The PDK used here is ASAP7 with modified .lib files: the timing, capacitance and power values were changed, while the .lef, .gds and wire RC files are unchanged. All results below are for the modified .lib, and differ from what the original PDK gives.

`config.mk`:
```
export PLATFORM = asap7
export DESIGN_NAME = regfile_write_arbiter
export DESIGN_NICKNAME = d
export VERILOG_FILES = /design/src/rtl/regfile_write_arbiter_pkg.sv /design/src/rtl/regfile_write_arbiter_rr_pick.sv /design/src/rtl/regfile_write_arbiter.sv
export SDC_FILE = /design/constraint.sdc
export NUM_CORES = 1
export LEC_CHECK = 0
export BUFFER_PORTS_ARGS = -buffer_cell BUFx2_ASAP7_75t_R
export CAP_MARGIN = 20
export CORE_UTILIZATION = 57
export CORNER = TC
export CTS_CLUSTER_SIZE = 8
export DETAILED_ROUTE_END_ITERATION = 12
export PLACE_DENSITY = 0.95
export SLEW_MARGIN = 5
export SYNTH_ARGS = -nofsm -noshare
export SYNTH_HDL_FRONTEND = slang
export SYNTH_HIERARCHICAL = 1
export SYNTH_MINIMUM_KEEP_SIZE = 0
export SYNTH_SLANG_ARGS = --single-unit
export TC_NLDM_LIB_FILES = /design/modified/asap7sc7p5t_AO_RVT_TT_nldm_211120.lib /design/modified/asap7sc7p5t_INVBUF_RVT_TT_nldm_220122.lib /design/modified/asap7sc7p5t_OA_RVT_TT_nldm_211120.lib /design/modified/asap7sc7p5t_SIMPLE_RVT_TT_nldm_211120.lib /design/modified/asap7sc7p5t_SEQ_RVT_TT_nldm_220123.lib
```
`constraint.sdc`:
```
# times in ps, capacitances in fF
create_clock -name clk -period 920 [get_ports clk]
set_input_delay 230 -clock clk [delete_from_list [all_inputs] [get_ports clk]]
set_output_delay 230 -clock clk [all_outputs]
set_load 2 [all_outputs]
```
`src/rtl/regfile_write_arbiter_pkg.sv`:
```
// Shared definitions for the register-file write arbiter and the register file.
// Entry count and widths live here so both sides agree on the file geometry.
package regfile_write_arbiter_pkg;

    localparam int DATA_W_DEF  = 8;
    localparam int ID_W_DEF    = 2;
    localparam int REG_ENTRIES = 2 ** ID_W_DEF;
    localparam int IDX_W       = 3;

    typedef enum logic {
        ST_ARB   = 1'b0,
        ST_SWEEP = 1'b1
    } state_t;

endpackage

```
`src/rtl/regfile_write_arbiter_rr_pick.sv`:
```
// Combinational round-robin picker: first valid index at or after ptr, wrapping at N-1.
// Returns a one-hot grant plus the binary index of the winner.
module regfile_write_arbiter_rr_pick
    import regfile_write_arbiter_pkg::*;
#(
    parameter int N = 3
) (
    input  logic [N-1:0]     valid,
    input  logic [IDX_W-1:0] ptr,
    output logic [N-1:0]     grant,
    output logic [IDX_W-1:0] idx,
    output logic             any
);

    always_comb begin
        int j;
        j     = 0;
        grant = '0;
        idx   = '0;
        any   = 1'b0;
        for (int k = 0; k < N; k++) begin
            // explicit wrap keeps non-power-of-2 requester counts in range
            j = int'(ptr) + k;
            if (j >= N) begin
                j = j - N;
            end
            if (!any && valid[j]) begin
                any      = 1'b1;
                grant[j] = 1'b1;
                idx      = IDX_W'(j);
            end
        end
    end

endmodule

```
`src/rtl/regfile_write_arbiter.sv`:
```
// Write-side controller for the register file: round-robin arbitration of the single
// write port plus a clear sweep; mem_* are registered so they are stable at the file's negedge write.
//
//   state    | meaning
//   ST_ARB   | arbitration active, one accepted write per cycle
//   ST_SWEEP | clear in progress, sc walks every entry writing zero
module regfile_write_arbiter
    import regfile_write_arbiter_pkg::*;
#(
    parameter int NUM_REQ = 3,
    parameter int DATA_W  = DATA_W_DEF,
    parameter int ID_W    = ID_W_DEF
) (
    input  logic                      clk,
    input  logic                      reset,
    input  logic [NUM_REQ-1:0]        req_valid,
    output logic [NUM_REQ-1:0]        req_ready,
    input  logic [NUM_REQ*ID_W-1:0]   req_id,
    input  logic [NUM_REQ*DATA_W-1:0] req_data,
    input  logic                      clear_req,
    output logic                      clear_busy,
    output logic                      mem_hold,
    output logic [ID_W-1:0]           mem_write_id,
    output logic [DATA_W-1:0]         mem_new_data,
    output logic [2:0]                grant_idx
);

    localparam logic [ID_W-1:0] LAST_ID = ID_W'(2 ** ID_W - 1);

    state_t             state_q;
    state_t             state_d;
    logic [ID_W-1:0]    sc_q;
    logic [IDX_W-1:0]   rr_ptr_q;
    logic [IDX_W-1:0]   pick_idx;
    logic [NUM_REQ-1:0] pick_grant;
    logic               pick_any;
    logic               arb_open;
    logic               fire;
    logic               start_sweep;
    logic               sweep_done;
    logic [ID_W-1:0]    sel_id;
    logic [DATA_W-1:0]  sel_data;

    regfile_write_arbiter_rr_pick #(
        .N (NUM_REQ)
    ) u_rr_pick (
        .valid (req_valid),
        .ptr   (rr_ptr_q),
        .grant (pick_grant),
        .idx   (pick_idx),
        .any   (pick_any)
    );

    always_ff @(posedge clk or negedge reset) begin
        if (!reset) begin
            state_q <= ST_ARB;
        end else begin
            state_q <= state_d;
        end
    end

    always_comb begin
        state_d = state_q;
        case (state_q)
            ST_ARB:   if (clear_req) state_d = ST_SWEEP;
            ST_SWEEP: if (sweep_done) state_d = ST_ARB;
            default:  state_d = ST_ARB;
        endcase
    end

    // clear_req wins over arbitration in the cycle it is seen
    always_comb begin
        arb_open    = (state_q == ST_ARB) && !clear_req;
        start_sweep = (state_q == ST_ARB) && clear_req;
        sweep_done  = (sc_q == LAST_ID);
        req_ready   = arb_open ? pick_grant : '0;
        fire        = arb_open && pick_any;
        sel_id      = req_id[int'(pick_idx)*ID_W +: ID_W];
        sel_data    = req_data[int'(pick_idx)*DATA_W +: DATA_W];
    end

    always_ff @(posedge clk or negedge reset) begin
        if (!reset) begin
            mem_hold     <= 1'b1;
            mem_write_id <= '0;
            mem_new_data <= '0;
            clear_busy   <= 1'b0;
            grant_idx    <= '0;
            rr_ptr_q     <= '0;
            sc_q         <= '0;
        end else if (start_sweep) begin
            mem_hold     <= 1'b0;
            mem_write_id <= '0;
            mem_new_data <= '0;
            clear_busy   <= 1'b1;
            sc_q         <= '0;
        end else if (state_q == ST_SWEEP) begin
            if (sweep_done) begin
                mem_hold   <= 1'b1;
                clear_busy <= 1'b0;
            end else begin
                sc_q         <= sc_q + 1'b1;
                mem_write_id <= sc_q + 1'b1;
                mem_new_data <= '0;
                mem_hold     <= 1'b0;
            end
        end else if (fire) begin
            mem_hold     <= 1'b0;
            mem_write_id <= sel_id;
            mem_new_data <= sel_data;
            grant_idx    <= pick_idx;
            rr_ptr_q     <= (pick_idx == IDX_W'(NUM_REQ - 1)) ? '0 : pick_idx + 1'b1;
        end else begin
            mem_hold <= 1'b1;
        end
    end

endmodule

```
`asap7_excerpts/config.mk`:
```
# From asap7/config.mk (excerpt)
# A value set with ?= is a default, which the design's own settings replace.
export DONT_USE_CELLS          = *x1p*_ASAP7* *xp*_ASAP7*
export DONT_USE_CELLS          += SDF* ICG*
export PLACE_DENSITY ?= 0.60
export MIN_ROUTING_LAYER       ?= M2
export MIN_CLK_ROUTING_LAYER   ?= M4
export MAX_ROUTING_LAYER       ?= M7
```
`asap7_excerpts/tech.lef`:
```
# From asap7/lef/asap7_tech_1x_201209.lef (excerpt)
LAYER M1
  TYPE ROUTING ;
  DIRECTION VERTICAL ;
  PITCH 0.036 ;
  WIDTH 0.018 ;
END M1
LAYER M2
  TYPE ROUTING ;
  DIRECTION HORIZONTAL ;
  WIDTH 0.018 ;
  PITCH 0.045 0.036 ;
END M2
LAYER M3
  TYPE ROUTING ;
  DIRECTION VERTICAL ;
  PITCH 0.036 ;
  WIDTH 0.018 ;
END M3
LAYER M4
  TYPE ROUTING ;
  DIRECTION HORIZONTAL ;
  PITCH 0.048 ;
  WIDTH 0.024 ;
END M4
LAYER M5
  TYPE ROUTING ;
  DIRECTION VERTICAL ;
  PITCH 0.048 ;
  WIDTH 0.024 ;
END M5
LAYER M6
  TYPE ROUTING ;
  DIRECTION HORIZONTAL ;
  PITCH 0.064 ;
  WIDTH 0.032 ;
END M6
LAYER M7
  TYPE ROUTING ;
  DIRECTION VERTICAL ;
  PITCH 0.064 ;
  WIDTH 0.032 ;
  TYPE ROUTING ;
  DIRECTION VERTICAL ;
END M7
# From asap7/lef/asap7sc7p5t_28_R_1x_220121a.lef (excerpt)
SITE asap7sc7p5t
  CLASS CORE ;
  SIZE 0.054 BY 0.270 ;
END asap7sc7p5t
```
`asap7_excerpts/setRC.tcl`:
```
# From asap7/setRC.tcl (excerpt)
# Resistance in kohm and capacitance in fF, per um of wire. Final timing uses extracted values instead.
set_layer_rc -layer M2 -resistance 4.62311E-02 -capacitance 1.84542E-01
set_layer_rc -layer M3 -resistance 3.63251E-02 -capacitance 1.53955E-01
set_layer_rc -layer M4 -resistance 2.03083E-02 -capacitance 1.89434E-01
set_layer_rc -layer M5 -resistance 1.93005E-02 -capacitance 1.71593E-01
set_layer_rc -layer M6 -resistance 1.18619E-02 -capacitance 1.76146E-01
set_layer_rc -layer M7 -resistance 1.25311E-02 -capacitance 1.47030E-01
set_wire_rc -signal -resistance 3.23151E-02 -capacitance 1.73323E-01
set_wire_rc -clock -resistance 5.13971E-02 -capacitance 1.44549E-01
```
`asap7_excerpts/modified/cells.lib`:
```
/* modified .lib (not the original values) */
/* An excerpt, not the whole library; the values are the modified ones that the flow read. It holds,
   for a selection of cell families, the type with the most instances after synthesis of run 1. Some
   cells of the worst setup path after synthesis of run 1 are included. Some of that path's arcs
   have their delay table, with only the index points near the path's slews and loads. Further
   tables are examples, with their first few index points only. Units and nominal conditions, the
   same in each file, are given once. Everything else is left out. */
/* /design/modified/asap7sc7p5t_AO_RVT_TT_nldm_211120.lib (modified) */
library (asap7sc7p5t_AO_RVT_TT_nldm_211120) {
  delay_model : table_lookup;
  capacitive_load_unit (1,ff);
  leakage_power_unit : "1pW";
  time_unit : "1ps";
  voltage_unit : "1V";
  nom_voltage : 0.7;
  lu_table_template (delay_template_7x7_x1) {
    variable_1 : input_net_transition;
    variable_2 : total_output_net_capacitance;
  }
  cell (AO21x1_ASAP7_75t_R) {
    area : 0.08748;
    leakage_power () {
      value : 55.8132;
    }
    pin (Y) {
      direction : output;
      function : "(A1 * A2) + (B)";
      max_capacitance : 46.08;
    }
    pin (A1) {
      direction : input;
      capacitance : 0.461501;
    }
    pin (A2) {
      direction : input;
      capacitance : 0.473117;
    }
    pin (B) {
      direction : input;
      capacitance : 0.473712;
    }
  }
  cell (AOI21x1_ASAP7_75t_R) {
    area : 0.11664;
    pin (Y) {
      direction : output;
      function : "(!A1 * !B) + (!A2 * !B)";
      max_capacitance : 23.04;
      timing () {
        related_pin : "A2";
        timing_sense : negative_unate;
        timing_type : combinational;
        cell_rise (delay_template_7x7_x1) {
          index_1 ("10, 20, 40");
          index_2 ("0.36, 0.72, 1.44");
          values ( \
            "18.4711, 21.0407, 26.2245", \
            "22.5691, 25.5505, 31.0772", \
            "28.3705, 31.9943, 38.6545" \
          );
        }
      }
    }
    pin (A1) {
      direction : input;
      capacitance : 0.923392;
    }
    pin (A2) {
      direction : input;
      capacitance : 0.79953;
    }
    pin (B) {
      direction : input;
      capacitance : 0.941527;
    }
  }
}
/* /design/modified/asap7sc7p5t_INVBUF_RVT_TT_nldm_220122.lib (modified) */
library (asap7sc7p5t_INVBUF_RVT_TT_nldm_211120) {
  lu_table_template (delay_template_7x7_x1) {
    variable_1 : input_net_transition;
    variable_2 : total_output_net_capacitance;
  }
  power_lut_template (power_template_7x7_x1) {
    variable_1 : input_transition_time;
    variable_2 : total_output_net_capacitance;
  }
  cell (BUFx2_ASAP7_75t_R) {
    area : 0.0729;
    leakage_power () {
      value : 107.777;
    }
    pin (Y) {
      direction : output;
      function : "A";
      max_capacitance : 92.16;
      timing () {
        related_pin : "A";
        timing_sense : positive_unate;
        timing_type : combinational;
        cell_fall (delay_template_7x7_x1) {
          index_1 ("5, 10");
          index_2 ("2.88, 5.76");
          values ( \
            "26.6819, 33.2078", \
            "28.7986, 35.3252" \
          );
        }
      }
    }
    pin (A) {
      direction : input;
      capacitance : 0.587707;
    }
  }
  cell (INVx1_ASAP7_75t_R) {
    area : 0.04374;
    leakage_power () {
      value : 22.5099;
    }
    pin (Y) {
      direction : output;
      function : "!A";
      max_capacitance : 46.08;
      timing () {
        related_pin : "A";
        timing_sense : negative_unate;
        timing_type : combinational;
        cell_rise (delay_template_7x7_x1) {
          index_1 ("5, 10, 20");
          index_2 ("0.72, 1.44");
          values ( \
            "9.32465, 13.2857", \
            "11.7441, 15.6815", \
            "15.6508, 20.6126" \
          );
        }
      }
      internal_power () {
        related_pin : "A";
        rise_power (power_template_7x7_x1) {
          index_1 ("5, 10");
          index_2 ("0.72, 1.44");
          values ( \
            "0.147107, 0.150956", \
            "0.140647, 0.144278" \
          );
        }
      }
    }
    pin (A) {
      direction : input;
      capacitance : 0.632327;
    }
  }
}
/* /design/modified/asap7sc7p5t_OA_RVT_TT_nldm_211120.lib (modified) */
library (asap7sc7p5t_OA_RVT_TT_nldm_211120) {
  lu_table_template (delay_template_7x7_x1) {
    variable_1 : input_net_transition;
    variable_2 : total_output_net_capacitance;
  }
  power_lut_template (power_template_7x7_x1) {
    variable_1 : input_transition_time;
    variable_2 : total_output_net_capacitance;
  }
  cell (OA211x2_ASAP7_75t_R) {
    area : 0.11664;
    leakage_power () {
      value : 83.9764;
    }
    pin (Y) {
      direction : output;
      function : "(A1 * B * C) + (A2 * B * C)";
      max_capacitance : 92.16;
      internal_power () {
        related_pin : "C";
        when : "(!A1 * A2 * B)";
        rise_power (power_template_7x7_x1) {
          index_1 ("5, 10");
          index_2 ("1.44, 2.88");
          values ( \
            "0.184276, 0.190328", \
            "0.182345, 0.188535" \
          );
        }
      }
    }
    pin (A1) {
      direction : input;
      capacitance : 0.385593;
    }
    pin (A2) {
      direction : input;
      capacitance : 0.408357;
    }
    pin (B) {
      direction : input;
      capacitance : 0.311111;
    }
    pin (C) {
      direction : input;
      capacitance : 0.319519;
    }
  }
  cell (OA21x2_ASAP7_75t_R) {
    area : 0.10206;
    pin (Y) {
      direction : output;
      function : "(A1 * B) + (A2 * B)";
      max_capacitance : 92.16;
      timing () {
        related_pin : "A2";
        timing_sense : positive_unate;
        timing_type : combinational;
        cell_rise (delay_template_7x7_x1) {
          index_1 ("40, 80");
          index_2 ("1.44, 2.88");
          values ( \
            "34.722, 39.0064", \
            "42.775, 47.0919" \
          );
        }
      }
    }
    pin (A1) {
      direction : input;
      capacitance : 0.4382;
    }
    pin (A2) {
      direction : input;
      capacitance : 0.462064;
    }
    pin (B) {
      direction : input;
      capacitance : 0.452397;
    }
  }
}
/* /design/modified/asap7sc7p5t_SIMPLE_RVT_TT_nldm_211120.lib (modified) */
library (asap7sc7p5t_SIMPLE_RVT_TT_nldm_211120) {
  lu_table_template (delay_template_7x7_x1) {
    variable_1 : input_net_transition;
    variable_2 : total_output_net_capacitance;
  }
  cell (AND3x1_ASAP7_75t_R) {
    area : 0.08748;
    leakage_power () {
      value : 70.532;
    }
    pin (Y) {
      direction : output;
      function : "(A * B * C)";
      max_capacitance : 46.08;
      timing () {
        related_pin : "C";
        timing_sense : positive_unate;
        timing_type : combinational;
        cell_rise (delay_template_7x7_x1) {
          index_1 ("10, 20");
          index_2 ("1.44, 2.88");
          values ( \
            "42.0401, 51.7317", \
            "44.6525, 54.3207" \
          );
        }
      }
    }
    pin (A) {
      direction : input;
      capacitance : 0.566165;
    }
    pin (B) {
      direction : input;
      capacitance : 0.530894;
    }
    pin (C) {
      direction : input;
      capacitance : 0.530198;
    }
  }
  cell (MAJx2_ASAP7_75t_R) {
    area : 0.13122;
    leakage_power () {
      value : 92.4213;
    }
    pin (Y) {
      direction : output;
      function : "(A * B) + (A * C) + (B * C)";
      max_capacitance : 92.16;
      timing () {
        related_pin : "A";
        timing_sense : positive_unate;
        timing_type : combinational;
        cell_rise (delay_template_7x7_x1) {
          index_1 ("5, 10, 20");
          index_2 ("1.44, 2.88");
          values ( \
            "22.2426, 26.1895", \
            "23.7567, 27.6958", \
            "27.0768, 31.0005" \
          );
        }
      }
    }
    pin (A) {
      direction : input;
      capacitance : 0.681285;
    }
    pin (B) {
      direction : input;
      capacitance : 1.28559;
    }
    pin (C) {
      direction : input;
      capacitance : 1.09327;
    }
  }
  cell (NAND2x1_ASAP7_75t_R) {
    area : 0.08748;
    leakage_power () {
      value : 37.4066;
    }
    pin (Y) {
      direction : output;
      function : "(!A) + (!B)";
      max_capacitance : 46.08;
      timing () {
        related_pin : "A";
        timing_sense : negative_unate;
        timing_type : combinational;
        cell_rise (delay_template_7x7_x1) {
          index_1 ("5, 10, 20");
          index_2 ("0.72, 1.44");
          values ( \
            "17.7448, 22.8136", \
            "20.6782, 25.9133", \
            "26.9337, 32.0702" \
          );
        }
      }
    }
    pin (A) {
      direction : input;
      capacitance : 0.901067;
    }
    pin (B) {
      direction : input;
      capacitance : 0.901201;
    }
  }
  cell (NOR2x1_ASAP7_75t_R) {
    area : 0.08748;
    leakage_power () {
      value : 55.8027;
    }
    pin (Y) {
      direction : output;
      function : "(!A * !B)";
      max_capacitance : 46.08;
      timing () {
        related_pin : "A";
        timing_sense : negative_unate;
        timing_type : combinational;
        cell_rise (delay_template_7x7_x1) {
          index_1 ("5, 10, 20");
          index_2 ("0.72, 1.44");
          values ( \
            "11.3953, 14.84", \
            "13.2414, 16.7134", \
            "16.1725, 20.0359" \
          );
        }
      }
    }
    pin (A) {
      direction : input;
      capacitance : 1.0314;
    }
    pin (B) {
      direction : input;
      capacitance : 1.0477;
    }
  }
  cell (OR2x2_ASAP7_75t_R) {
    area : 0.08748;
    pin (Y) {
      direction : output;
      function : "(A) + (B)";
      max_capacitance : 92.16;
      timing () {
        related_pin : "A";
        timing_sense : positive_unate;
        timing_type : combinational;
        cell_fall (delay_template_7x7_x1) {
          index_1 ("10, 20, 40");
          index_2 ("1.44, 2.88");
          values ( \
            "31.3265, 35.6743", \
            "34.6321, 38.9826", \
            "40.5345, 44.9217" \
          );
        }
      }
    }
    pin (A) {
      direction : input;
      capacitance : 0.53712;
    }
    pin (B) {
      direction : input;
      capacitance : 0.55201;
    }
  }
  cell (OR3x1_ASAP7_75t_R) {
    area : 0.08748;
    leakage_power () {
      value : 59.2719;
    }
    pin (Y) {
      direction : output;
      function : "(A) + (B) + (C)";
      max_capacitance : 46.08;
    }
    pin (A) {
      direction : input;
      capacitance : 0.627;
    }
    pin (B) {
      direction : input;
      capacitance : 0.586246;
    }
    pin (C) {
      direction : input;
      capacitance : 0.586549;
    }
  }
  cell (TIEHIx1_ASAP7_75t_R) {
    area : 0.04374;
    leakage_power () {
      value : 0.350733;
    }
    pin (H) {
      direction : output;
      function : "1";
    }
  }
}
/* /design/modified/asap7sc7p5t_SEQ_RVT_TT_nldm_220123.lib (modified) */
library (asap7sc7p5t_SEQ_RVT_TT_nldm_220123) {
  lu_table_template (delay_template_7x7) {
    variable_1 : input_net_transition;
    variable_2 : total_output_net_capacitance;
  }
  power_lut_template (passive_power_template_7x1) {
    variable_1 : input_transition_time;
  }
  cell (DFFASRHQNx1_ASAP7_75t_R) {
    area : 0.37908;
    leakage_power () {
      value : 112.536;
    }
    pin (QN) {
      direction : output;
      function : "IQN";
      max_capacitance : 46.08;
      timing () {
        related_pin : "CLK";
        timing_sense : non_unate;
        timing_type : rising_edge;
        cell_rise (delay_template_7x7) {
          index_1 ("5, 10");
          index_2 ("0.72, 1.44");
          values ( \
            "82.0576, 90.3562", \
            "84.8171, 93.113" \
          );
        }
      }
    }
    pin (CLK) {
      direction : input;
      capacitance : 0.402722;
      internal_power () {
        when : "(!D * !RESETN * !SETN * !QN)";
        rise_power (passive_power_template_7x1) {
          index_1 ("5, 10");
          values ( \
            "0.277695, 0.274672" \
          );
        }
      }
    }
    pin (D) {
      direction : input;
      capacitance : 0.488661;
    }
    pin (RESETN) {
      direction : input;
      capacitance : 0.643617;
    }
    pin (SETN) {
      direction : input;
      capacitance : 0.939122;
    }
    ff (IQN,IQNN) {
      clear : "!SETN";
      clocked_on : "CLK";
      next_state : "!D";
      preset : "!RESETN";
    }
  }
}
```
Results with the modified .lib:
## Word level (Yosys, flattened, before mapping)

Index checks and enable logic that the tools add are counted.

- Flip-flop bits (word level): 21
- Input bits: 36
- Output and inout port bits: 18

- Add/sub/neg operators: 7
- Order comparisons: 9
- Equal/unequal tests: 4
- Shift operators: 2
- Mux-type cells: 49
- Bitwise operators: 4
- Reductions and logical operators: 18

Operators with widths:

| kind | number |
|---|---|
| 32-bit by 1-bit >= comparator with 1-bit output (second input constant) | 3 |
| 32-bit by 4-bit less-than comparator with 1-bit output (second input constant) | 3 |
| 32-bit 2-to-1 mux | 3 |
| 32-bit by 3-bit >= comparator with 1-bit output (second input constant) | 2 |
| 32-bit by 3-bit subtractor with 32-bit output (second input constant) | 2 |
| 8-bit 2-to-1 mux | 4 |
| 3-bit 2-to-1 mux | 8 |
| 24-bit by 7-bit variable part select with 8-bit output | 1 |
| 1-bit 2-to-1 mux | 21 |
| 2-bit 2-to-1 mux | 6 |
| 1-bit logical AND | 8 |
| 1-bit binary-select mux with 2-bit select | 3 |
| 1-bit demux with 2-bit select | 3 |
| 3-bit bitwise OR | 2 |
| 2-bit AND reduction | 3 |
| 6-bit by 5-bit variable part select with 2-bit output | 1 |
| 3-bit by 1-bit adder with 4-bit output (second input constant) | 1 |
| 3-bit by 2-bit adder with 4-bit output (second input constant) | 1 |
| 2-bit nonzero test | 2 |
| 3-bit by 2-bit subtractor with 4-bit output (second input constant) | 1 |
| 3-bit by 1-bit adder with 3-bit output (second input constant) | 1 |
| 3-bit by 2-bit equality test with 1-bit output (second input constant) | 1 |
| 3-bit by 2-bit >= comparator with 1-bit output (second input constant) | 1 |
| 1-bit logical NOT | 3 |
| 8 further kinds | 9 |

## Longest topological paths before layout

Gate-level depths: netlist of run 1.

- Word-level depth: 16
- Depth in mapped cells: 11
- Gate-level depth less buffers: 9

## Hierarchy

The synthesis of run 1 kept the hierarchy.

Modules (own cells, without submodules):

| module | times used | cells each | area each (µm²) |
|---|---|---|---|
| regfile_write_arbiter | 1 | 152 | 18.998 |
| regfile_write_arbiter_rr_pick | 1 | 40 | 3.937 |

## Least setup slack after synthesis of run 1

Ideal clock, no wire load.

- Path type: input -> output
- From: input req_valid[1]
- To: output req_ready[2]
- Arrival time: 399.2 ps
- Data required time: 690.0 ps
- Path slack: 290.8 ps
- Stages: 5
- Buffers on the path: 1
- Path through: BUFx2 OR2x2 AOI21x1 OA21x2 AND3x1

- Cells in the longest elaborated chain, start to end: 11

RTL lines:

| what | RTL line | text |
|---|---|---|
| start, declared | regfile_write_arbiter.sv:16 | `input logic [NUM_REQ-1:0] req_valid,` |
| 1-bit binary-select mux with 2-bit select | regfile_write_arbiter_rr_pick.sv:27 | `if (!any && valid[j]) begin` |
| 1-bit 2-to-1 mux (implied by the code) (2 in a row) | regfile_write_arbiter_rr_pick.sv:27 |  |
| 1-bit 2-to-1 mux | regfile_write_arbiter_rr_pick.sv:27 |  |
| 1-bit logical NOT | regfile_write_arbiter_rr_pick.sv:27 |  |
| 1-bit logical AND | regfile_write_arbiter_rr_pick.sv:27 |  |
| 1-bit 2-to-1 mux | regfile_write_arbiter_rr_pick.sv:27 |  |
| 1-bit logical NOT | regfile_write_arbiter_rr_pick.sv:27 |  |
| 1-bit logical AND | regfile_write_arbiter_rr_pick.sv:27 |  |
| 3-bit 2-to-1 mux * | regfile_write_arbiter_rr_pick.sv:27 |  |
| via pick_grant[2] | regfile_write_arbiter.sv:35 | `logic [NUM_REQ-1:0] pick_grant;` |
| 3-bit 2-to-1 mux * | regfile_write_arbiter.sv:76 | `req_ready = arb_open ? pick_grant : '0;` |
| end, declared | regfile_write_arbiter.sv:17 | `output logic [NUM_REQ-1:0] req_ready,` |

The timed path passes the listed nets; every way through them passes the cells marked *. The select of a mux whose other input is x is not followed.

## Worst setup path after layout of run 1

- From: input req_valid[2]
- To: output req_ready[1]

Same word-level chain as after synthesis.

## Use of the excerpt's cells after synthesis of run 1

Cells by type:

| cell type | number | area of all instances (µm²) |
|---|---|---|
| INVx1 | 35 | 1.531 |
| DFFASRHQNx1 | 21 | 7.961 |
| AO21x1 | 15 | 1.312 |
| OR3x1 | 14 | 1.225 |
| AOI21x1 | 13 | 1.516 |
| OA211x2 | 12 | 1.400 |
| NAND2x1 | 11 | 0.962 |
| OA21x2 | 10 | 1.021 |
| AND3x1 | 10 | 0.875 |
| BUFx2 | 10 | 0.729 |
| NOR2x1 | 2 | 0.175 |
| MAJx2 | 1 | 0.131 |
| OR2x2 | 1 | 0.087 |
| TIEHIx1 | 1 | 0.044 |
| types not in the excerpt (15) | 36 | 3.966 |
| all cells | 192 | 22.934 |

## Cell delays on the worst setup path before layout of run 1

Ideal clock, no wire load.

- Path type: input -> output
- Arrival at the input port: 230.0 ps

Arc by arc:

| cell type | pins | edge in and out | slew at the input (ps) | load (fF) | arc delay (ps) | arrival at the output (ps) |
|---|---|---|---|---|---|---|
| BUFx2 | A to Y | fall to fall | 0.0 | 5.48 | 30.5 | 260.5 |
| OR2x2 | A to Y | fall to fall | 28.2 | 1.91 | 38.5 | 298.9 |
| AOI21x1 | A2 to Y | fall to rise | 16.6 | 0.46 | 22.0 | 320.9 |
| OA21x2 | A2 to Y | rise to rise | 41.9 | 0.53 | 32.4 | 353.3 |
| AND3x1 | C to Y | rise to rise | 10.5 | 2.00 | 45.9 | 399.2 |

- Arrival time: 399.2 ps
- Data required time: 690.0 ps
- Path slack: 290.8 ps

Results with the modified .lib:
==> results.md, run 1 <==
- Outcome: complete, no violations
- Total die area: 69.6 µm²
- # Max-Cap Violations: 0
- Port bufs: 53
- Most frequent cells in the layout: BUFx2, INVx1, DFFASRHQNx1, TIEHIx1, AO21x1
- Worst r2r dst: mem_write_id[0]
- Drt first pass iters: 2
- Number of warnings issued by yosys: 33
- Syn Inst Count: about 190
- Wire length on M2: between 150 and 200 µm
- M4 routed WL: 50 µm
- Critical Path Sink Type: output port
- Pleak: about 11 nW
- WL per Instance: ~1.5 µm
- Drt total wl: approximately 460 µm
- Sequential area share after synthesis: a little over a third
- Max-Slew Margin vs Limit: roughly two fifths
- Initial Utilization: 59.0%
- Clock buffer depth: 2
- Top cells by area, synth: DFFASRHQNx1, INVx1, AOI21x1
- Post-synth top area share: between 30% and 40%
- Synthesized area per cell: 0.119 µm²
- Power Dens Cells: 6060 mW/mm²
- H-tree levels: 1
- Clock Skew: ~4.8 ps
- Post-Syn Area: 22.9 µm²
- Root Buffer Master: BUFx2
- Post-DP HPWL: approximately 380 µm
- Leading area contributor after synthesis: DFFASRHQNx1
- Share of layout cells above drive strength 1: about 38%
- RSZ-0062 raised after global routing: no
- Final hold vios: 0
- Total Neg Setup Slack: 0 ps
- Die height: 8.34 µm
- Tcrit/Tclk final: 74.9%
- Routed via count: 1867
- Number of CTS-inserted buffers: 3
- WHS: just over 80 ps
- Hold Crit Class: flop to flop
- Worst slew pin tran: 193 ps
- Global-route wire length before repair: approximately 780 µm
- Tot GR Track Use: 8.67%
- Commonest non-fill, non-tap cell in the layout: BUFx2
- R2R Setup Slk: 330 ps
- Final #Nets: about 290
- Clock latency on the worst-skew pair: just under 60 ps
- Via/cell ratio: ~6
- Grt total ovfl: 0
- DRT iter0 DRCs: between 50 and 60
- FF-to-FF path depth: 9
- Vias in the first global route: roughly 1800
- Pin count of the biggest net entering global routing: 23
- Clk slew on worst S/H paths: 41 ps
- Setup violations, final: 0
- Die X: around 8.3 µm
- Top Ports: 54
- Clock Sinks: 21
- Startpoint Class: input pin
- Min Tclk post-route: slightly below 700 ps
- Maximum vdd drop: between 0.002 and 0.0025 V
- Critical R2R Launch: rr_ptr_q[2]
- Antenna Nets Post-Route: 0
- CTS tree: built
- CP arrival: ~460 ps
- Gp weighted congestion: ~0.50
- DR DRC count: 0
- Critical Path Sink: req_ready[1]
- Area of the core: about 39 µm²
- CTS hold repair buffers: 0
- Area grow syn2layout: 23.7%
- # rows: 23
- CTS resizes: 0
- Fmax: 1450 MHz
- Routed M3 length: roughly 220 µm
- Post-CTS Setup Inserts: 0
- Fin. max-slew vios: 0
- Yosys cell types: 29
- Critical path origin: req_valid[2]
- Crit-path max FO: 9
- Synthesis-stage register bit count: 21
- Worst setup path class: input pin to output port
- N_diodes: 0
- CP required: between 600 and 700 ps
==> power by group <==
part / total [mW] / internal [mW] / switching (mW)
registers: 0.0530 / 0.0432 / 0.00978
clock network: 0.0112 / 0.00357 / 0.00763
logic: 0.108 / 0.0513 / 0.0563
==> through the flow <==
step | setup slack, ps | instance area [µm²] | std cells | power (mW) | util (%)
finish | 231 | 28.4 | 303 | 0.172 | 72.9
global route | 216 | 28.4 | 303 | 0.179 | 72.9
CTS | 231 | 28.4 | 303 | 0.172 | 72.9
detailed placement | 231 | 28.1 | 299 | 0.162 | 72.2
global placement | 232 | 28.1 | 299 | 0.160 | 72.2
floorplan | 291 | 23.8 | 212 | 0.146 | -
==> cell families (layout without fill, tap and decap cells) <==
| family | count (synthesis) | count (layout) | synth area share [%] |
|---|---|---|---|
| AO/OA/AOI/OAI | 67 | 67 | 32.4 |
| adder cells (fa/ha/maj) | 1 | 1 | 0.572 |
| buffers and inverters | 51 | 96 | 12.0 |
| flip-flops | 21 | 21 | 34.7 |
| other | 1 | 21 | 0.191 |
| AND/OR/NAND/NOR | 51 | 51 | 20.2 |
==> flip-flops by register name, indices dropped and copies added, names as in the netlist <==
signal,flops
mem_write_id,2
rr_ptr_q,3
grant_idx,3
clear_busy,1
sc_q,2
mem_new_data,8
state_q,1
mem_hold,1
==> synth_stat cells, drive strengths merged <==
cell type / number
OA21: 10
OR4: 1
DFFASRHQN: 21
NOR2: 2
AOI21: 13
OR2: 1
AO21: 15
OA211: 12
BUF: 12
TIEHI: 1
AND4: 2
NAND2: 13
OA33: 1
AND3: 10
OR3: 14
OAI21: 11
MAJ: 1
AND2: 8
AO22: 1
OAI22: 2
INV: 39
AO221: 1
AOI211: 1
==> per-layer routing <==
metal | part of all wire [%] | global-route usage [%] | vias to the layer above
M1 | - | - | 751
M2 | 34 | 18.3 | 948
M3 | 48 | 17.4 | 134
M4 | 11 | 2.78 | 34
M5 | 6.3 | 4.07 | 0
M6 | 0 | 0 | 0
M7 | 0 | 0 | -
==> how the worst min path moves through the flow <==
stage	start	end	slack (ps)	cells past startpoint
6_report	mem_new_data[0]	mem_new_data[0]	83	1
5_1_grt	mem_new_data[0]	mem_new_data[0]	84	1
4_1_cts	mem_new_data[0]	mem_new_data[0]	82	1
3_5_place_dp	mem_new_data[0]	mem_new_data[0]	86	1
3_3_place_gp	mem_new_data[3]	mem_new_data[3]	86	1
2_1_floorplan	mem_new_data[0]	mem_new_data[0]	82	1
==> cell type report <==
type,count,area (µm²)
clock buffer,3,0.219
clock inverter,1,0.0583
fill,220,10.5
inverter,39,1.81
multi-input combinational,119,12.2
sequential,21,7.96
tap,46,1.34
tie,21,0.919
timing repair buffer,53,3.86
==> critical path, stage by stage <==
cell and delay [ps]:
BUFx2 33, NAND2x2 29, AO21x1 44, AND4x2 53, AND3x1 39, BUFx2 30
(Power assumes the default switching activity.)
==> run 2, diff against run 1 <==
--- a/config.mk
+++ b/config.mk
@@ -7,11 +7,11 @@
 export LEC_CHECK = 0
 export BUFFER_PORTS_ARGS = -buffer_cell BUFx2_ASAP7_75t_R
 export CAP_MARGIN = 20
-export CORE_UTILIZATION = 57
+export CORE_UTILIZATION = 53
 export CORNER = TC
 export CTS_CLUSTER_SIZE = 8
 export DETAILED_ROUTE_END_ITERATION = 12
-export PLACE_DENSITY = 0.95
+export PLACE_DENSITY = 0.94
 export SLEW_MARGIN = 5
 export SYNTH_ARGS = -nofsm -noshare
 export SYNTH_HDL_FRONTEND = slang
==> constraint.sdc (replaced) <==
# times in ps, capacitances in fF
create_clock -name clk -period 675 [get_ports clk]
set_input_delay 168.75 -clock clk [delete_from_list [all_inputs] [get_ports clk]]
set_output_delay 168.75 -clock clk [all_outputs]
set_load 2 [all_outputs]
Results with the modified .lib:
==> run 2 against run 1 <==
Compared with the run above:
- flip-flop and latch count stayed put
- combinational power is 34% higher
- worst hold slack worse by 1.1 ps
- critical endpoint unchanged
- largest cell class unchanged
- largest power group unchanged
- highest routed layer unchanged
==> results.md, run 2 (synthesis gave the netlist of run 1 again) <==
- Die height: 8.58 µm
- Most frequent cells in the layout: BUFx2, INVx1, DFFASRHQNx1, TIEHIx1, AO21x1
- Max reg flops: 8
- Gp weighted congestion: approximately 0.51
- Outcome: complete, no violations
- Crit-path max FO: 10
- Clock group share of total power: approximately 6.5%
- Max-Slew Margin vs Limit: 43.7%
- DR DRC count: 0
- Clock Skew: 5.05 ps
- Sequential power share: 31.1%
- Grt total ovfl: 0
- WL per Instance: 1.45 µm
- Routed via count: between 1500 and 2000
- Drt first pass iters: 2
- Worst slew pin tran: approximately 180 ps
- Share of layout cells above drive strength 1: a little under two fifths
- Initial Utilization: between 50% and 60%
- M4 routed WL: between 40 and 50 µm
- Die X: roughly 8.6 µm
- Maximum vdd drop: around 0.0018 V
- Startpoint Class: flop
- Tcrit/Tclk final: 93.8%
- Commonest non-fill, non-tap cell in the layout: BUFx2
- CP required: 506 ps
- RSZ-0062 raised after global routing: no
- Final #Nets: around 290
- Root Buffer Master: BUFx2
- Most flops, register: mem_new_data
- R2R Setup Slk: 95 ps
- Sw Pwr: approximately 0.099 mW
- # Max-Cap Violations: 0
- Placed Instance Area: ~28 µm²
- FF-to-FF path depth: 9
- Clock buffer depth: 2
- Post-CTS Setup Inserts: 0
- CTS hold repair buffers: 0
- Comb power frac: 62.4%
- Total die area: between 70 and 80 µm²
- Critical path origin: rr_ptr_q[1]
- Via/cell ratio: roughly 6
- End of the worst hold path: mem_new_data[3]
- Total Neg Setup Slack: 0 ps
- CTS tree: built
- Hold Crit Class: flop to flop
- Pleak: roughly 11 nW
- Hold Crit Start: mem_new_data[3]
- Critical path, cell by cell: INVx1, NAND2x2, AO21x1, AND4x2, AND3x1, BUFx2
- Sw Ratio: 42.6%
- N_diodes: 0
- Port bufs: 53
- Number of CTS-inserted buffers: 3
- Post-DP HPWL: about 370 µm
- Area grow syn2layout: 23.9%
- H-tree levels: 1
- Fmax: approximately 1600 MHz
- # rows: 24
- Final instance area: between 20 and 30 µm²
- DRT iter0 DRCs: between 70 and 80
- CP peak stage delay: around 110 ps
- Clock Sinks: 21
- Wire length on M2: 147 µm
- Top Ports: 54
- Top Family by Delay on Critical Path: simple AND/OR/NAND/NOR gates
- Min Tclk post-route: 633 ps
- Routed M3 length: 213 µm
- CTS resizes: 0
- Tot GR Track Use: between 7 and 8%
- Critical Path Sink Type: output port
- Buffers plus inverters on the worst setup path: 2
- Int Power: around 0.13 mW
- Drt total wl: roughly 440 µm
- Fin. max-slew vios: 0
- Crit. path cell count: 6
- Area of the core: about 42 µm²
- Setup violations, final: 0
- Pin count of the biggest net entering global routing: 23
- Critical R2R Launch: rr_ptr_q[0]
- Slowest-stage cell, CP: DFFASRHQNx1
- Worst r2r dst: mem_write_id[0]
- Antenna Nets Post-Route: 0
- Clk slew on worst S/H paths: roughly 40 ps
- Clock latency on the worst-skew pair: just under 60 ps
- Vias in the first global route: 1782
- CP arrival: roughly 460 ps
- Final hold vios: 0
- Top Registers: mem_new_data x8, grant_idx x3, rr_ptr_q x3
- Hold path depth: 1
- Worst setup path class: flop to output port
- Global-route wire length before repair: 744 µm
- Power Dens Cells: 8180 mW/mm²
## run 2: cell counts in the layout (fill, tap and decap cells not counted)
Identical to the previous run, type by type.
## run 2: power groups by stage
| stage | Sequential, mW | Combinational, mW | Clock, mW |
|---|---|---|---|
| 2_1_floorplan | 0.0698 | 0.129 | 0 |
| 3_3_place_gp | 0.0734 | 0.144 | 0 |
| 3_5_place_dp | 0.0737 | 0.145 | 0 |
| 4_1_cts | 0.0723 | 0.145 | 0.0152 |
| 5_1_grt | 0.0736 | 0.153 | 0.0161 |
| 6_report | 0.0723 | 0.145 | 0.0152 |
## run 2: per-layer routing
layer	share of wire, %	GRT usage (%)	vias up
M1	-	-	751
M2	33	16.9	954
M3	48	14.5	147
M4	10	1.59	34
M5	7.5	4.77	0
M6	0	0	0
M7	0	0	-
## run 2: worst max path at each step
stage	end	slack, ps
floorplan	mem_new_data[0]	154
global placement	mem_write_id[0]	89
detailed placement	mem_write_id[0]	83
CTS	req_ready[1]	47
global route	req_ready[1]	28
finish	req_ready[1]	42
## run 2: cell type report
type	instances	area, µm²
Clock buffer	3	0.219
Clock inverter	1	0.0583
Fill cell	265	13.9
Inverter	39	1.81
Multi-Input combinational cell	119	12.2
Sequential cell	21	7.96
Tap cell	48	1.40
Tie cell	21	0.919
Timing Repair Buffer	53	3.86
## run 2: per-stage QoR
step	std cells	power (mW)	setup WS, ps	hold WS (ps)	util [%]
after global routing	305	0.243	28.3	84.9	67.1
final	305	0.233	42.0	81.5	67.1
after global placement	301	0.217	89.4	85.5	66.5
after floorplan	212	0.199	154	82.4	-
after detailed placement	301	0.219	82.6	85.7	66.5
after CTS	305	0.233	46.8	81.7	67.1
==> run 3, diff against run 2 <==
==> constraint.sdc (replaced) <==
# times in ps, capacitances in fF
create_clock -name clk -period 650 [get_ports clk]
set_input_delay 162.5 -clock clk [delete_from_list [all_inputs] [get_ports clk]]
set_output_delay 162.5 -clock clk [all_outputs]
set_load 2 [all_outputs]
Results with the modified .lib:
==> run 3 against run 2 <==
Compared with the run above:
- non-clock buffer count unchanged
- final area unchanged
- highest routed layer unchanged
- clock power increased by 5%
- die area unchanged
- register-to-register slack got worse by 25 ps
- critical endpoint unchanged
- count of clock-buffer cells in the layout unchanged
- clock skew decreased by 0.38 ps
- core utilization unchanged
==> results.md, run 3 (synthesis gave the netlist of run 1 again) <==
- Final hold vios: 0
- Root Buffer Master: BUFx2
- WHS: 81.5 ps
- Most flops, register: mem_new_data
- FF-to-FF path depth: 8
- Die X: 8.58 µm
- CTS tree: built
- Global-route wire length before repair: between 700 and 800 µm
- Top Family by Delay on Critical Path: simple AND/OR/NAND/NOR gates
- Setup violations, final: 0
- Sw Ratio: between 40 and 50%
- Hold Crit Start: mem_new_data[5]
- Fmax: about 1600 MHz
- Grt total ovfl: 0
- Die height: between 8 and 9 µm
- Int Power: 0.139 mW
- Hold Crit Class: flop to flop
- PnR worst setup slack: 30.1 ps
- Most frequent cells in the layout: BUFx2, INVx1, DFFASRHQNx1, TIEHIx1, AO21x1
- Clock Skew: ~4.7 ps
- Fin util: 67.1%
- Worst slew pin tran: around 180 ps
- CTS hold repair buffers: 0
- Routed via count: between 1500 and 2000
- Via/cell ratio: approximately 6.3
- N_diodes: 0
- Number of CTS-inserted buffers: 3
- Gp weighted congestion: approximately 0.5
- Commonest non-fill, non-tap cell in the layout: BUFx2
- Port bufs: 53
- Power Dens Cells: 8530 mW/mm²
- Startpoint Class: flop
- Max reg flops: 8
- Pleak: around 11 nW
- Critical Path Sink Type: output port
- Placed Instance Area: 28.1 µm²
- Filler cells: about 230
- Worst setup path class: flop to output port
- Total Neg Setup Slack: 0 ps
- Place WS: ~60 ps
- Vias in the first global route: 1770
- Min Tclk post-route: roughly 620 ps
- H-tree levels: 1
- Critical R2R Launch: rr_ptr_q[1]
- Share of layout cells above drive strength 1: a little under two fifths
- Sw Pwr: a little over 0.1 mW
- Drt total wl: 456 µm
- Final #Nets: 294
- Drt first pass iters: 2
- Critical path, cell by cell: INVx1, NAND2x2, AO21x1, AND4x2, AND3x1, BUFx2
- Area grow syn2layout: 23.9%
- Antenna Nets Post-Route: 0
- Post-DP HPWL: about 380 µm
- Clock Sinks: 21
- Area of the core: between 40 and 50 µm²
- Top Registers: mem_new_data x8, grant_idx x3, rr_ptr_q x3
- Max-Slew Margin vs Limit: a little over two fifths
- Crit-path max FO: 10
- WL per Instance: around 1.5 µm
- Pin count of the biggest net entering global routing: 23
- DRT iter0 DRCs: 66
- Comb power frac: a little over three fifths
- CP required: 488 ps
- RSZ-0062 raised after global routing: no
- Post-Layout Cell Count: 305
- Tot GR Track Use: slightly below 8%
- # Max-Cap Violations: 0
- Sequential power share: 30.9%
- Clock latency on the worst-skew pair: slightly below 60 ps
- Clk slew on worst S/H paths: around 40 ps
- Placed cells: between 300 and 400
- Top Ports: between 50 and 60
- Buffers plus inverters on the worst setup path: 2
- Hold path depth: 1
- Final instance area: roughly 28 µm²
- Clock group share of total power: 6.5%
- Clock buffer depth: 2
- Crit. path cell count: 6
- CTS resizes: 0
- CP arrival: 457 ps
- DR DRC count: 0
- Maximum vdd drop: about 0.0018 V
- Slowest-stage cell, CP: DFFASRHQNx1
- Tcrit/Tclk final: about 95%
- Outcome: complete, no violations
- Total power: 0.242 mW
- Critical path origin: rr_ptr_q[1]
- Fin. max-slew vios: 0
- CP peak stage delay: around 110 ps
- Initial Utilization: between 50% and 60%
- Post-CTS Setup Inserts: 0
- # rows: 24
- Total die area: between 70 and 80 µm²
-- run 3: cell counts in the layout (fill, tap and decap cells not counted) --
Identical to the previous run, type by type.
-- run 3: power by group through the flow --
stage               clock (mW)  sequential [mW]  combinational [mW]
floorplan                    0           0.0724               0.134
global placement             0           0.0762               0.149
detailed placement           0           0.0765               0.152
CTS                     0.0160           0.0750               0.152
global route            0.0166           0.0763               0.160
finish                  0.0159           0.0749               0.152
-- run 3: path summary, 6_finish.rpt --
| path | to | slack, ps |
|---|---|---|
| max | req_ready[1] | 30 |
| max in group asynchronous | mem_hold | 482 |
| max reg2reg | mem_write_id[0] | 70 |
| min in group asynchronous | sc_q[1] | 88 |
| min | mem_new_data[5] | 81 |
| min reg2reg | mem_new_data[5] | 81 |
-- run 3: cell type report --
type	count	area, µm²	area share, %
inverter	39	1.81	6.36
timing repair buffer	53	3.86	13.6
clock inverter	1	0.0583	0.205
tap	48	1.40	4.93
clock buffer	3	0.219	0.770
tie	21	0.919	3.23
multi-input combinational	119	12.2	42.9
sequential	21	7.96	28.0
-- run 3: metal layers --
layer,wire length (µm),global-route usage (%),up-vias
M7,0,0,-
M4,49,2.08,35
M5,29,3.91,0
M2,164,18.0,995
M1,-,-,751
M6,0,0,0
M3,212,14.3,144
